<file path="src/rtl/down_count_arbiter.sv">
// Two requesters share one down counter through a round-robin grant.
// The owner's countdown runs to zero, then a one-cycle done pulse is raised for that owner.
module down_count_arbiter #(
   parameter int unsigned WIDTH = 4
) (
   input  logic             clk,
   input  logic             rst,
   input  logic             req0,
   input  logic [WIDTH-1:0] len0,
   input  logic             req1,
   input  logic [WIDTH-1:0] len1,
   output logic             gnt0,
   output logic             gnt1,
   output logic             busy,
   output logic [WIDTH-1:0] q,
   output logic             done0,
   output logic             done1
);

   typedef enum logic [1:0] {
      IDLE  = 2'd0,
      COUNT = 2'd1,
      DONE  = 2'd2
   } state_e;

   state_e           state_q;
   logic             owner_q;
   logic             last_q;
   logic [WIDTH-1:0] q_q;

   logic winner_c;
   logic own_req_c;

   // On a tie the requester that was not granted last wins.
   assign winner_c  = (req0 & req1) ? ~last_q : req1;
   assign own_req_c = owner_q ? req1 : req0;

   always_ff @(posedge clk or negedge rst) begin
      if (!rst) begin
         state_q <= IDLE;
         owner_q <= 1'b0;
         last_q  <= 1'b1;
         q_q     <= '0;
      end else begin
         case (state_q)
            IDLE: begin
               if (req0 | req1) begin
                  owner_q <= winner_c;
                  last_q  <= winner_c;
                  q_q     <= winner_c ? len1 : len0;
                  state_q <= COUNT;
               end
            end
            COUNT: begin
               // An owner dropping its request aborts without a done pulse.
               if (!own_req_c) begin
                  state_q <= IDLE;
                  q_q     <= '0;
               end else if (q_q != '0) begin
                  q_q <= q_q - WIDTH'(1);
               end else begin
                  state_q <= DONE;
               end
            end
            DONE: begin
               state_q <= IDLE;
               q_q     <= '0;
            end
            default: begin
               state_q <= IDLE;
               q_q     <= '0;
            end
         endcase
      end
   end

   // Outputs are plain decodes of registered state.
   assign busy  = (state_q == COUNT) | (state_q == DONE);
   assign gnt0  = busy & ~owner_q;
   assign gnt1  = busy & owner_q;
   assign done0 = (state_q == DONE) & ~owner_q;
   assign done1 = (state_q == DONE) & owner_q;
   assign q     = q_q;

endmodule

</file>
<file path="config.mk">
export PLATFORM = asap7
export DESIGN_NAME = down_count_arbiter
export DESIGN_NICKNAME = d
export VERILOG_FILES = /design/src/rtl/down_count_arbiter.sv
export SDC_FILE = /design/constraint.sdc
export NUM_CORES = 1
export LEC_CHECK = 0
export BUFFER_PORTS_ARGS = -buffer_cell BUFx2_ASAP7_75t_R
export CAP_MARGIN = 10
export CORE_MARGIN = 1
export CORE_UTILIZATION = 28
export CORNER = WC
export DETAILED_ROUTE_END_ITERATION = 12
export PLACE_DENSITY = 0.61
export SYNTH_ARGS = -nofsm -noshare
export SYNTH_HDL_FRONTEND = slang
export SYNTH_SLANG_ARGS = --single-unit
</file>
<file path="constraint.sdc">
# times in ps, capacitances in fF
create_clock -name clk -period 500 [get_ports clk]
set_clock_uncertainty 10 [all_clocks]
set_input_delay 0 -clock clk [delete_from_list [all_inputs] [get_ports clk]]
set_output_delay 0 -clock clk [all_outputs]
set_load 10 [all_outputs]
</file>
# == Word level (Yosys, flattened, before mapping) ==
# Index checks and enable logic that the tools add are counted.
# classes
bitwise_logic,9
reduce_logical,5
mux,11
n_addsub,1
n_eq_ne,5
# op_table
cell,n
$mux 4,4
$pmux 4 s2,1
$mux 2,3
$ne 3x3->1 const B,2
$reduce_and 2->1,3
$and 1x1->1,5
$pmux 2 s2,1
$reduce_bool 4->1,1
$sub 4x1->4 const B,1
$eq 2x1->1 const B,1
$eq 2x2->1 const B,1
$logic_not 2->1,1
$mux 1,2
$ne 2x2->1 const B,1
$not 1->1,2
$or 1x1->1,2
# word_totals
regBits,8
input_bits,12
wordCells,35

# == Longest topological paths before layout ==
# Gate-level depths: netlist of run 1.
# depth
depth_word,5
depth_mapped,5
mapped_depth_nobuf,5

# == Least setup slack after synthesis of run 1 ==
# Ideal clock, no wire load.
# synth_path
path_kind,register to register
startpoint,register owner_q
endpoint,register q_q[0] (netlist: q[0])
slack_ps,144.6
path_buffers,0
path_stages_with_launch,6
required_time_ps,449.2
arrival_time_ps,304.6
synth_period_minus_slack_ps,355.4
path_cell_list,DFFASRHQNx1 > INVx1 > AOI21x1 > OR3x2 > OA21x2 > AOI22x1
# synth_between
elab_chain_cells,3
# synth_lines
item,line,text
from (decl),27,logic owner_q;
from (signal assigned),48,owner_q <= winner_c;
$mux 1 (*),36,assign own_req_c = owner_q ? req1 : req0;
$mux 4 / $ne 3x3->1 (equally long branches),n/a,
$pmux 4 s2 / $reduce_and 2->1 (equally long branches),n/a,
to (signal assigned),50,q_q <= winner_c ? len1 : len0;
to (signal assigned),60,q_q <= q_q - WIDTH'(1);
to (decl),29,logic [WIDTH-1:0] q_q;
# Mark *: on every way between the ends. The rest lies on a longest branch, timed or not.
# A chain may end at the register's enable or synchronous reset.

# == Worst setup path after layout of run 1 ==
# layout_path
startpoint,register owner_q
endpoint,register q_q[1] (netlist: q[1])
# Same word-level chain as after synthesis.

==> results of run 1 <==
## power by group through the flow
stage                     combinational, uW  sequential, uW  clock, uW
after floorplan                        78.5            31.7          0
after global placement                 88.2            35.3          0
after detailed placement               88.1            35.6          0
after CTS                              89.2            35.3       9.90
after global routing                   91.9            36.5       10.5
final                                  88.7            35.3       9.48
## final cells by class
class                   count  area, sq um
inverters                   9        0.394
tie cells                   8        0.350
well taps                  40         1.17
fillers                   157         17.4
repair buffers             29         2.11
multi-input cells          47         5.07
clock buffers               3        0.219
flip-flops and latches      8         3.03
## through the flow
stage / instance area, sq um / utilization / cells
after global routing: 12.3 / 0.415 / 144
final: 12.3 / 0.415 / 144
after CTS: 12.3 / 0.415 / 144
after global placement: 11.5 / 0.386 / 132
after detailed placement: 11.5 / 0.386 / 132
after floorplan: 9.03 / - / 74
## cell usage in the layout (no fill, tap or decap)
| cell | n |
|---|---|
| BUFx2 | 32 |
| INVx1 | 9 |
| DFFASRHQNx1 | 8 |
| TIEHIx1 | 8 |
| AND3x1 | 7 |
| AO21x1 | 7 |
| AND2x2 | 4 |
| NAND2x1 | 3 |
| OAI21x1 | 3 |
| OA211x2 | 3 |
| AOI22x1 | 3 |
| AND2x4 | 2 |
| AOI21x1 | 2 |
| NOR3x1 | 2 |
| NOR2x1 | 2 |
| OA21x2 | 2 |
| OAI22x1 | 2 |
| XOR2x2 | 1 |
| OR3x2 | 1 |
| OA22x2 | 1 |
| OR2x2 | 1 |
| OR3x1 | 1 |
## repair_timing
action                                 4_1_cts  5_1_grt
endpoints found under the hold margin       13        0
hold buffers                                 9        0
setup buffers                                0        0
## sequential cells by signal (all words and copies together) (netlist names)
signal,flops
state_q,2
last_q,1
q,4
owner_q,1
## worst max-delay path: stages, from the launching register on
cell         delay [ps]
DFFASRHQNx1         118
INVx1                41
AOI21x1              29
OR3x2                71
OA21x2               45
OAI22x1              21
## how the worst min path moves through the flow
| stage | start | to | cells past startpoint |
|---|---|---|---|
| 3_5_place_dp | rst | q[1] | 1 |
| 5_1_grt | req0 | last_q | 4 |
| 3_3_place_gp | rst | q[1] | 1 |
| 4_1_cts | req0 | last_q | 4 |
| 6_report | req0 | last_q | 4 |
| 2_1_floorplan | rst | last_q | 0 |
## routing by layer
layer / routed length, um / vias up / share of wire / GRT usage
M1: - / 298 / - / -
M2: 78 / 366 / 0.43 / 0.104
M3: 79 / 35 / 0.43 / 0.0727
M4: 14 / 11 / 0.077 / 0.0171
M5: 9 / 0 / 0.049 / 0.0247
M6: 0 / 0 / 0 / 0
M7: 0 / - / 0 / 0
## cells by family (layout without fill, tap and decap cells)
logic type,Yosys count,in the layout,share of synthesized area
compound gates,23,23,0.301
xor+xnor,1,1,0.0184
buf+inv,11,41,0.0652
flops,8,8,0.348
other cells,1,8,0.00502
simple gates,23,23,0.263
==> flow_metrics.env, run 1 <==
export IMPL_setup_reg_to_reg_worst_slack_ps=129
export IMPL_clockPowerShare=0.071
export IMPL_die_h_um=7.58
export IMPL_netlist_area_leader_share=0.348
export IMPL_cell_types_occupying_the_most_area_after_synthesis="DFFASRHQNx1, AND3x1, AO21x1, AOI22x1, INVx1"
export IMPL_totalNegativeSetupSlack_ps=0
export IMPL_rsz0062_at_grt="false"
export IMPL_worst_setup_hold_path_clk_slew_ps=23
export IMPL_clkSinkCount=8
export IMPL_maximum_frequency_from_static_timing_analysis_mhz=2700
export IMPL_min_period_over_period=0.742
export IMPL_initial_core_util=0.293
export IMPL_cp_end_kind="flip-flop"
export IMPL_async_reset_ff_frac=1.00
export IMPL_grt_first_pass_wirelength_um=319
export IMPL_seq_area_frac_synth=0.348
export IMPL_count_of_unique_library_cells_instantiated_by_yosys=22
export IMPL_place_gp_congestion=0.464
export IMPL_setup_ws_ps=129
export IMPL_globalRoute_totalOverflow=0
export IMPL_postRouteAntennaNets=0
export IMPL_r2r_end="q[1]"
export IMPL_synth_area_leader_cell="DFFASRHQNx1"
export IMPL_clock_tree_root_cell="BUFx2"
export IMPL_transition_time_at_the_pin_with_the_least_slew_margin_ps=119
export IMPL_vdd_ir_drop_max_v=0.00435
export IMPL_tritoncts="done"
export IMPL_dieWidth_um=7.58
export IMPL_first_global_vias=704
export IMPL_drt_pass1_iterations=3
export IMPL_h_tree_depth=1
export IMPL_post_synth_instance_area_sq_um=8.72
export IMPL_fin_hold_ws_ps=6.24
export IMPL_synthMostInstantiatedCell="INVx1"
export IMPL_holdCritPathClass="in2reg"
export IMPL_antenna_cells_inserted=0
export IMPL_dp_worst_setup_slack_ps=128
export IMPL_hpwl_reported_at_the_end_of_detailed_placement_um=151
export IMPL_detail_route_wl_per_cell_um=1.26
export IMPL_dominantRegCellSynth="DFFASRHQNx1"
export IMPL_outcome="completed"
export IMPL_worst_ep_arrival_time_ps=380
export IMPL_post_synth_inst_count=67
export IMPL_detail_route_wirelength_um=182
export IMPL_critical_path_endpoint="q[1]"
export IMPL_avgViaCountPerCell=4.93
export IMPL_cts_max_path_buffers=2
export IMPL_count_of_buffers_inserted_at_the_top_level_ports=20
export IMPL_regToRegStartpoint="owner_q"
export IMPL_core_area_sq_um=29.7
export IMPL_synth_warn=1
export IMPL_nNetsFinal=118
export IMPL_leakagePower_uw=0.117
export IMPL_worstSkewPairLatency_ps=54
export IMPL_dr_first_iter_drc_count=3
export IMPL_synthesis_area_per_instance_sq_um=0.130
export IMPL_io_pins=21
export IMPL_intPower_uw=61.6
export IMPL_switching_share=0.538
export IMPL_totalPowerFinal_uw=133
export IMPL_synth_top_cells_by_count="INVx1, DFFASRHQNx1, AND3x1, AO21x1, AND2x2"
export IMPL_syn2layout_area_growth_pct=41.6
export IMPL_route_detailed_drc=0
export IMPL_maximum_number_of_pins_on_one_net_before_global_route_repair=9
export IMPL_postSynthRegisterBits=8
export IMPL_worstSetupStartpointType="flip-flop"
export IMPL_final_period_minus_worst_setup_slack_ps=371
export IMPL_worst_slew_slack_as_a_fraction_of_its_limit=0.628
export IMPL_grtUsageTotal=0.0440
export IMPL_detailroute_via_count=710
export IMPL_hold_viol=0
export IMPL_final_layout_size_suffix_gt1_frac=0.452
export IMPL_design_die_area_sq_um=57.5
export IMPL_timing_max_cap_violations=0
export IMPL_reg2regPathDepth=5
export IMPL_cp_required_ps=509
export IMPL_cts_repair_resize_count=0
export IMPL_switching_power_uw=71.7
export IMPL_worst_setup_path_startpoint="owner_q"
export IMPL_powerDensity_mw_per_mm2=10800
export IMPL_floorplan_rows=20
export IMPL_cts_buffers_inserted=3
export IMPL_share_comb_of_total_power=0.665
export IMPL_report_final_setup_viol=0
export IMPL_slew_violations=0
export IMPL_critical_path_max_fanout=5
export IMPL_sequentialPowerShare=0.264
export IMPL_worst_setup_path_type="reg2reg"
(Power assumes the default switching activity.)
==> run 2: changes to the inputs <==
- clock period: 500 -> 370 ps (I/O delays scaled with it)
==> run 2 against run 1 <==
Effect of this change:
- non-clock buffer count rose by 6
- global-route usage fell by 0.20 points
- setup slack got worse by 120 ps
- cell count rose by 4.2%
- sequential share of layout area fell by 0.84 points
- flip-flop and latch count did not move
- die area did not move
- largest power group unchanged
==> flow_metrics.env, run 2 (synthesis gave the netlist of run 1 again) <==
export IMPL_outcome="completed"
export IMPL_detail_route_wirelength_um=179
export IMPL_share_comb_of_total_power=0.710
export IMPL_nNetsFinal=124
export IMPL_dieWidth_um=7.58
export IMPL_cts_max_path_buffers=2
export IMPL_clock_tree_root_cell="BUFx2"
export IMPL_tritoncts="done"
export IMPL_worst_slew_slack_as_a_fraction_of_its_limit=0.725
export IMPL_stdcell_count=150
export IMPL_powerDensity_mw_per_mm2=14700
export IMPL_vdd_ir_drop_max_v=0.00751
export IMPL_hpwl_reported_at_the_end_of_detailed_placement_um=151
export IMPL_worstSetupStartpointType="flip-flop"
export IMPL_cp_end_kind="primary output"
export IMPL_floorplan_rows=20
export IMPL_maximum_number_of_pins_on_one_net_before_global_route_repair=9
export IMPL_postLayoutCoreUtil=0.430
export IMPL_clkSinkCount=8
export IMPL_worst_setup_path_startpoint="state_q[1]"
export IMPL_io_pins=21
export IMPL_cts_repair_resize_count=0
export IMPL_detail_route_wl_per_cell_um=1.19
export IMPL_leakagePower_uw=0.124
export IMPL_dr_wl_m3_um=75
export IMPL_worstSkewPairLatency_ps=55
export IMPL_postRouteAntennaNets=0
export IMPL_worst_setup_path_type="reg2out"
export IMPL_die_h_um=7.58
export IMPL_timing_max_cap_violations=0
export IMPL_cts_buffers_inserted=3
export IMPL_worst_path_slowest_cell="DFFASRHQNx1"
export IMPL_slew_violations=0
export IMPL_crit_path_cell_trace="INVx1, BUFx2, AND3x1, BUFx2"
export IMPL_totalNegativeSetupSlack_ps=0
export IMPL_crit_path_frequent_cell="BUFx2"
export IMPL_wl_m2_um=76
export IMPL_route_detailed_drc=0
export IMPL_count_of_buffers_inserted_at_the_top_level_ports=20
export IMPL_cp_required_ps=360
export IMPL_worst_path_buf_inv=3
export IMPL_initial_core_util=0.293
export IMPL_holdCritPathClass="in2async"
export IMPL_intPower_uw=89.3
export IMPL_slowest_stage_delay_cp_ps=122
export IMPL_fin_hold_ws_ps=0.374
export IMPL_detailroute_wirelength_m4_um=16
export IMPL_h_tree_depth=1
export IMPL_min_period_over_period=0.965
export IMPL_detailroute_via_count=735
export IMPL_global_route_track_usage_on_m4=0.0192
export IMPL_sequentialPowerShare=0.220
export IMPL_hold_viol=0
export IMPL_layout_cells_most_common="BUFx2"
export IMPL_final_period_minus_worst_setup_slack_ps=357
export IMPL_use_m3=0.0711
export IMPL_syn2layout_area_growth_pct=46.7
export IMPL_critical_path_max_fanout=5
export IMPL_core_area_sq_um=29.7
export IMPL_dr_first_iter_drc_count=15
export IMPL_switching_share=0.526
export IMPL_design_die_area_sq_um=57.5
export IMPL_globalRoute_totalOverflow=0
export IMPL_worst_ep_arrival_time_ps=347
export IMPL_dp_cells=138
export IMPL_global_route_usage_m2=0.0952
export IMPL_layout_cells_most_common_list="BUFx2, INVx1, DFFASRHQNx1, TIEHIx1"
export IMPL_antenna_cells_inserted=0
export IMPL_report_final_setup_viol=0
export IMPL_grtUsageTotal=0.0419
export IMPL_grt_first_pass_wirelength_um=313
export IMPL_clockPowerShare=0.070
export IMPL_worst_setup_hold_path_clk_slew_ps=24
export IMPL_globalRoute_busiestLayer="M2"
export IMPL_maximum_frequency_from_static_timing_analysis_mhz=2800
export IMPL_rsz0062_at_grt="false"
export IMPL_totalPowerFinal_uw=189
export IMPL_first_global_vias=730
export IMPL_regToRegStartpoint="owner_q"
export IMPL_transition_time_at_the_pin_with_the_least_slew_margin_ps=88.0
export IMPL_place_gp_congestion=0.485
export IMPL_path_delay_family="buffers and inverters"
export IMPL_avgViaCountPerCell=4.90
export IMPL_drt_pass1_iterations=4
export IMPL_switching_power_uw=99.1
export IMPL_largest_reg_flops=4
export IMPL_final_layout_size_suffix_gt1_frac=0.482
[run 2: worst min-delay path: stages]
cell and delay (ps):
BUFx2 19, BUFx2 23, BUFx2 23, BUFx2 43
[run 2: power by group through the flow]
stage               Combinational, uW  Sequential (uW)  Clock (uW)
floorplan                         106             42.8           0
global placement                  130             43.1           0
detailed placement                130             43.5           0
CTS                               135             41.6        13.3
global route                      139             42.5        14.5
finish                            134             41.5        13.2
[run 2: repair_timing]
action,4_1_cts,5_1_grt
setup buffers,1,0
setup endpoints to repair,2,0
hold buffers,8,0
hold endpoints to repair,13,0
[run 2: metrics by stage]
stage | area [sq um] | setup slack [ps]
final | 12.8 | 13.0
after floorplan | 9.03 | 14.6
after global routing | 12.8 | 0.171
after CTS | 12.8 | 11.4
after global placement | 11.9 | 22.0
after detailed placement | 11.9 | 13.6
[run 2: routing by layer]
| metal | part of all wire | vias to the layer above |
|---|---|---|
| M6 | 0 | 0 |
| M3 | 0.42 | 41 |
| M5 | 0.056 | 0 |
| M7 | 0 | - |
| M4 | 0.089 | 10 |
| M1 | - | 310 |
| M2 | 0.42 | 374 |
[run 2: cell type report]
class	instances	area, sq um
Clock buffer	3	0.219
Fill cell	162	17.0
Inverter	9	0.394
Multi-Input combinational cell	47	5.07
Sequential cell	8	3.03
Tap cell	40	1.17
Tie cell	8	0.350
Timing Repair Buffer	35	2.55
[run 2: path summary, 6_finish.rpt]
kind | slack (ps) | end | depth (start not counted)
max reg2reg | 14 | q[0] | 5
max | 13 | done1 | 4
min reg2reg | 90 | owner_q | 1
min | 0.4 | q[1] | 4
max in group asynchronous | 307 | last_q | 4
min in group clk | 4 | last_q | 4
==> run 3: changes to the inputs <==
- BUFFER_PORTS_ARGS: -buffer_cell BUFx2_ASAP7_75t_R -> default
- DONT_BUFFER_PORTS: default -> 1
- PLACE_DENSITY: 0.61 -> 0.55
==> run 3 against run 2 <==
Effect of this change:
- register-to-register slack is essentially flat
- core utilization shrank 1.6 points
- via count grew 3.8%
- fmax grew 0.29%
- critical path type is now reg2reg
==> flow_metrics.env, run 3 (synthesis gave the netlist of run 1 again) <==
export IMPL_final_period_minus_worst_setup_slack_ps=356
export IMPL_layout_cells_most_common="BUFx2"
export IMPL_drt_pass1_iterations=3
export IMPL_grtUsageTotal=0.0430
export IMPL_dieWidth_um=7.58
export IMPL_dp_worst_setup_slack_ps=15.8
export IMPL_setup_ws_ps=14.0
export IMPL_rsz0062_at_grt="false"
export IMPL_cts_buffers_inserted=3
export IMPL_globalRoute_totalOverflow=0
export IMPL_worstSetupStartpointType="flip-flop"
export IMPL_slew_violations=0
export IMPL_dr_wl_m3_um=93
export IMPL_die_h_um=7.58
export IMPL_count_of_buffers_inserted_at_the_top_level_ports=0
export IMPL_initial_core_util=0.293
export IMPL_hpwl_reported_at_the_end_of_detailed_placement_um=153
export IMPL_timing_max_cap_violations=0
export IMPL_h_tree_depth=1
export IMPL_maximum_number_of_pins_on_one_net_before_global_route_repair=9
export IMPL_clkSinkCount=8
export IMPL_worstSkewPairLatency_ps=55
export IMPL_outcome="completed"
export IMPL_cp_end_kind="flip-flop"
export IMPL_layout_cells_most_common_list="BUFx2, INVx1, DFFASRHQNx1, TIEHIx1, AO21x1"
export IMPL_vdd_ir_drop_max_v=0.00498
export IMPL_worst_slew_slack_as_a_fraction_of_its_limit=0.498
export IMPL_place_area_sq_um=10.7
export IMPL_grt_first_pass_wirelength_um=318
export IMPL_wl_m2_um=73
export IMPL_nNetsFinal=117
export IMPL_detailroute_via_count=763
export IMPL_io_pins=21
export IMPL_syn2layout_area_growth_pct=41.3
export IMPL_antenna_cells_inserted=0
export IMPL_worst_setup_hold_path_clk_slew_ps=25
export IMPL_maximum_frequency_from_static_timing_analysis_mhz=2810
export IMPL_clock_tree_root_cell="BUFx2"
export IMPL_dr_first_iter_drc_count=31
export IMPL_transition_time_at_the_pin_with_the_least_slew_margin_ps=161
export IMPL_floorplan_rows=20
export IMPL_report_final_setup_viol=0
export IMPL_holdCritPathClass="in2async"
export IMPL_cp_required_ps=383
export IMPL_largest_reg_flops=4
export IMPL_critical_path_max_fanout=5
export IMPL_core_area_sq_um=29.7
export IMPL_powerDensity_mw_per_mm2=15400
export IMPL_worst_setup_path_type="reg2reg"
export IMPL_detailroute_wirelength_m4_um=17
export IMPL_first_global_vias=706
export IMPL_place_gp_congestion=0.498
export IMPL_totalNegativeSetupSlack_ps=0
export IMPL_fin_hold_ws_ps=2.80
export IMPL_detail_route_wl_per_cell_um=1.34
export IMPL_avgViaCountPerCell=5.34
export IMPL_cts_max_path_buffers=2
export IMPL_leakagePower_uw=0.116
export IMPL_hold_viol=0
export IMPL_tritoncts="done"
export IMPL_postRouteAntennaNets=0
export IMPL_final_layout_size_suffix_gt1_frac=0.466
export IMPL_fin_area_sq_um=12.3
export IMPL_min_period_over_period=0.962
export IMPL_worst_ep_arrival_time_ps=369
export IMPL_route_detailed_drc=0
export IMPL_design_die_area_sq_um=57.5
export IMPL_detail_route_wirelength_um=192
[run 3: worst max-delay path: stages, from the launching register on]
cell	delay (ps)
DFFASRHQNx1	116
INVx1	35
AOI21x1	28
OR3x2	70
OA21x2	45
AOI22x1	20
[run 3: worst paths after layout]
path / cells past startpoint / end / start / slack [ps]
max in group asynchronous: 4 / last_q / rst / 305
worst min register to register: 2 / q[1] / q[1] / 102
min in group clk: 3 / q[3] / len0[3] / 3
worst max register to register: 5 / q[0] / owner_q / 14
worst min-delay path: 4 / q[2] / rst / 3
worst max-delay path: 5 / q[0] / owner_q / 14
[run 3: power by group]
| group | total (uW) | switching, uW | leakage, uW | internal, uW |
|---|---|---|---|---|
| registers | 42.4 | 10.3 | 0.0179 | 32.1 |
| clock network | 13.3 | 6.82 | 0.00283 | 6.45 |
| logic | 134 | 82.4 | 0.0953 | 51.3 |
| total | 190 | 99.6 | 0.116 | 89.8 |
[run 3: what timing repair did]
action / in CTS / in global routing
setup buffers: 0 / 2
gates resized for setup: 0 / 2
hold endpoints to repair: 15 / 1
hold buffers: 16 / 1
endpoints found under the setup margin: 0 / 4
[run 3: per-layer routing]
| metal | GRT usage | up-vias | share of wire |
|---|---|---|---|
| M6 | 0 | 0 | 0 |
| M5 | 0.0160 | 0 | 0.036 |
| M4 | 0.0192 | 15 | 0.089 |
| M2 | 0.0917 | 401 | 0.38 |
| M3 | 0.0836 | 51 | 0.48 |
| M1 | - | 296 | - |
| M7 | 0 | - | 0 |
[run 3: cell type report]
cell class,instances,area [sq um]
Inverter,9,0.394
Clock buffer,3,0.219
Fill cell,169,17.4
Multi-Input combinational cell,47,5.10
Timing Repair Buffer,28,2.06
Sequential cell,8,3.03
Tie cell,8,0.350
Tap cell,40,1.17
[run 3: through the flow]
step           cells  total power, uW  utilization
6_report         143              190        0.414
5_1_grt          143              197        0.414
4_1_cts          140              187        0.405
3_5_place_dp     121              166        0.359
3_3_place_gp     121              166        0.359
2_1_floorplan     74              149            -
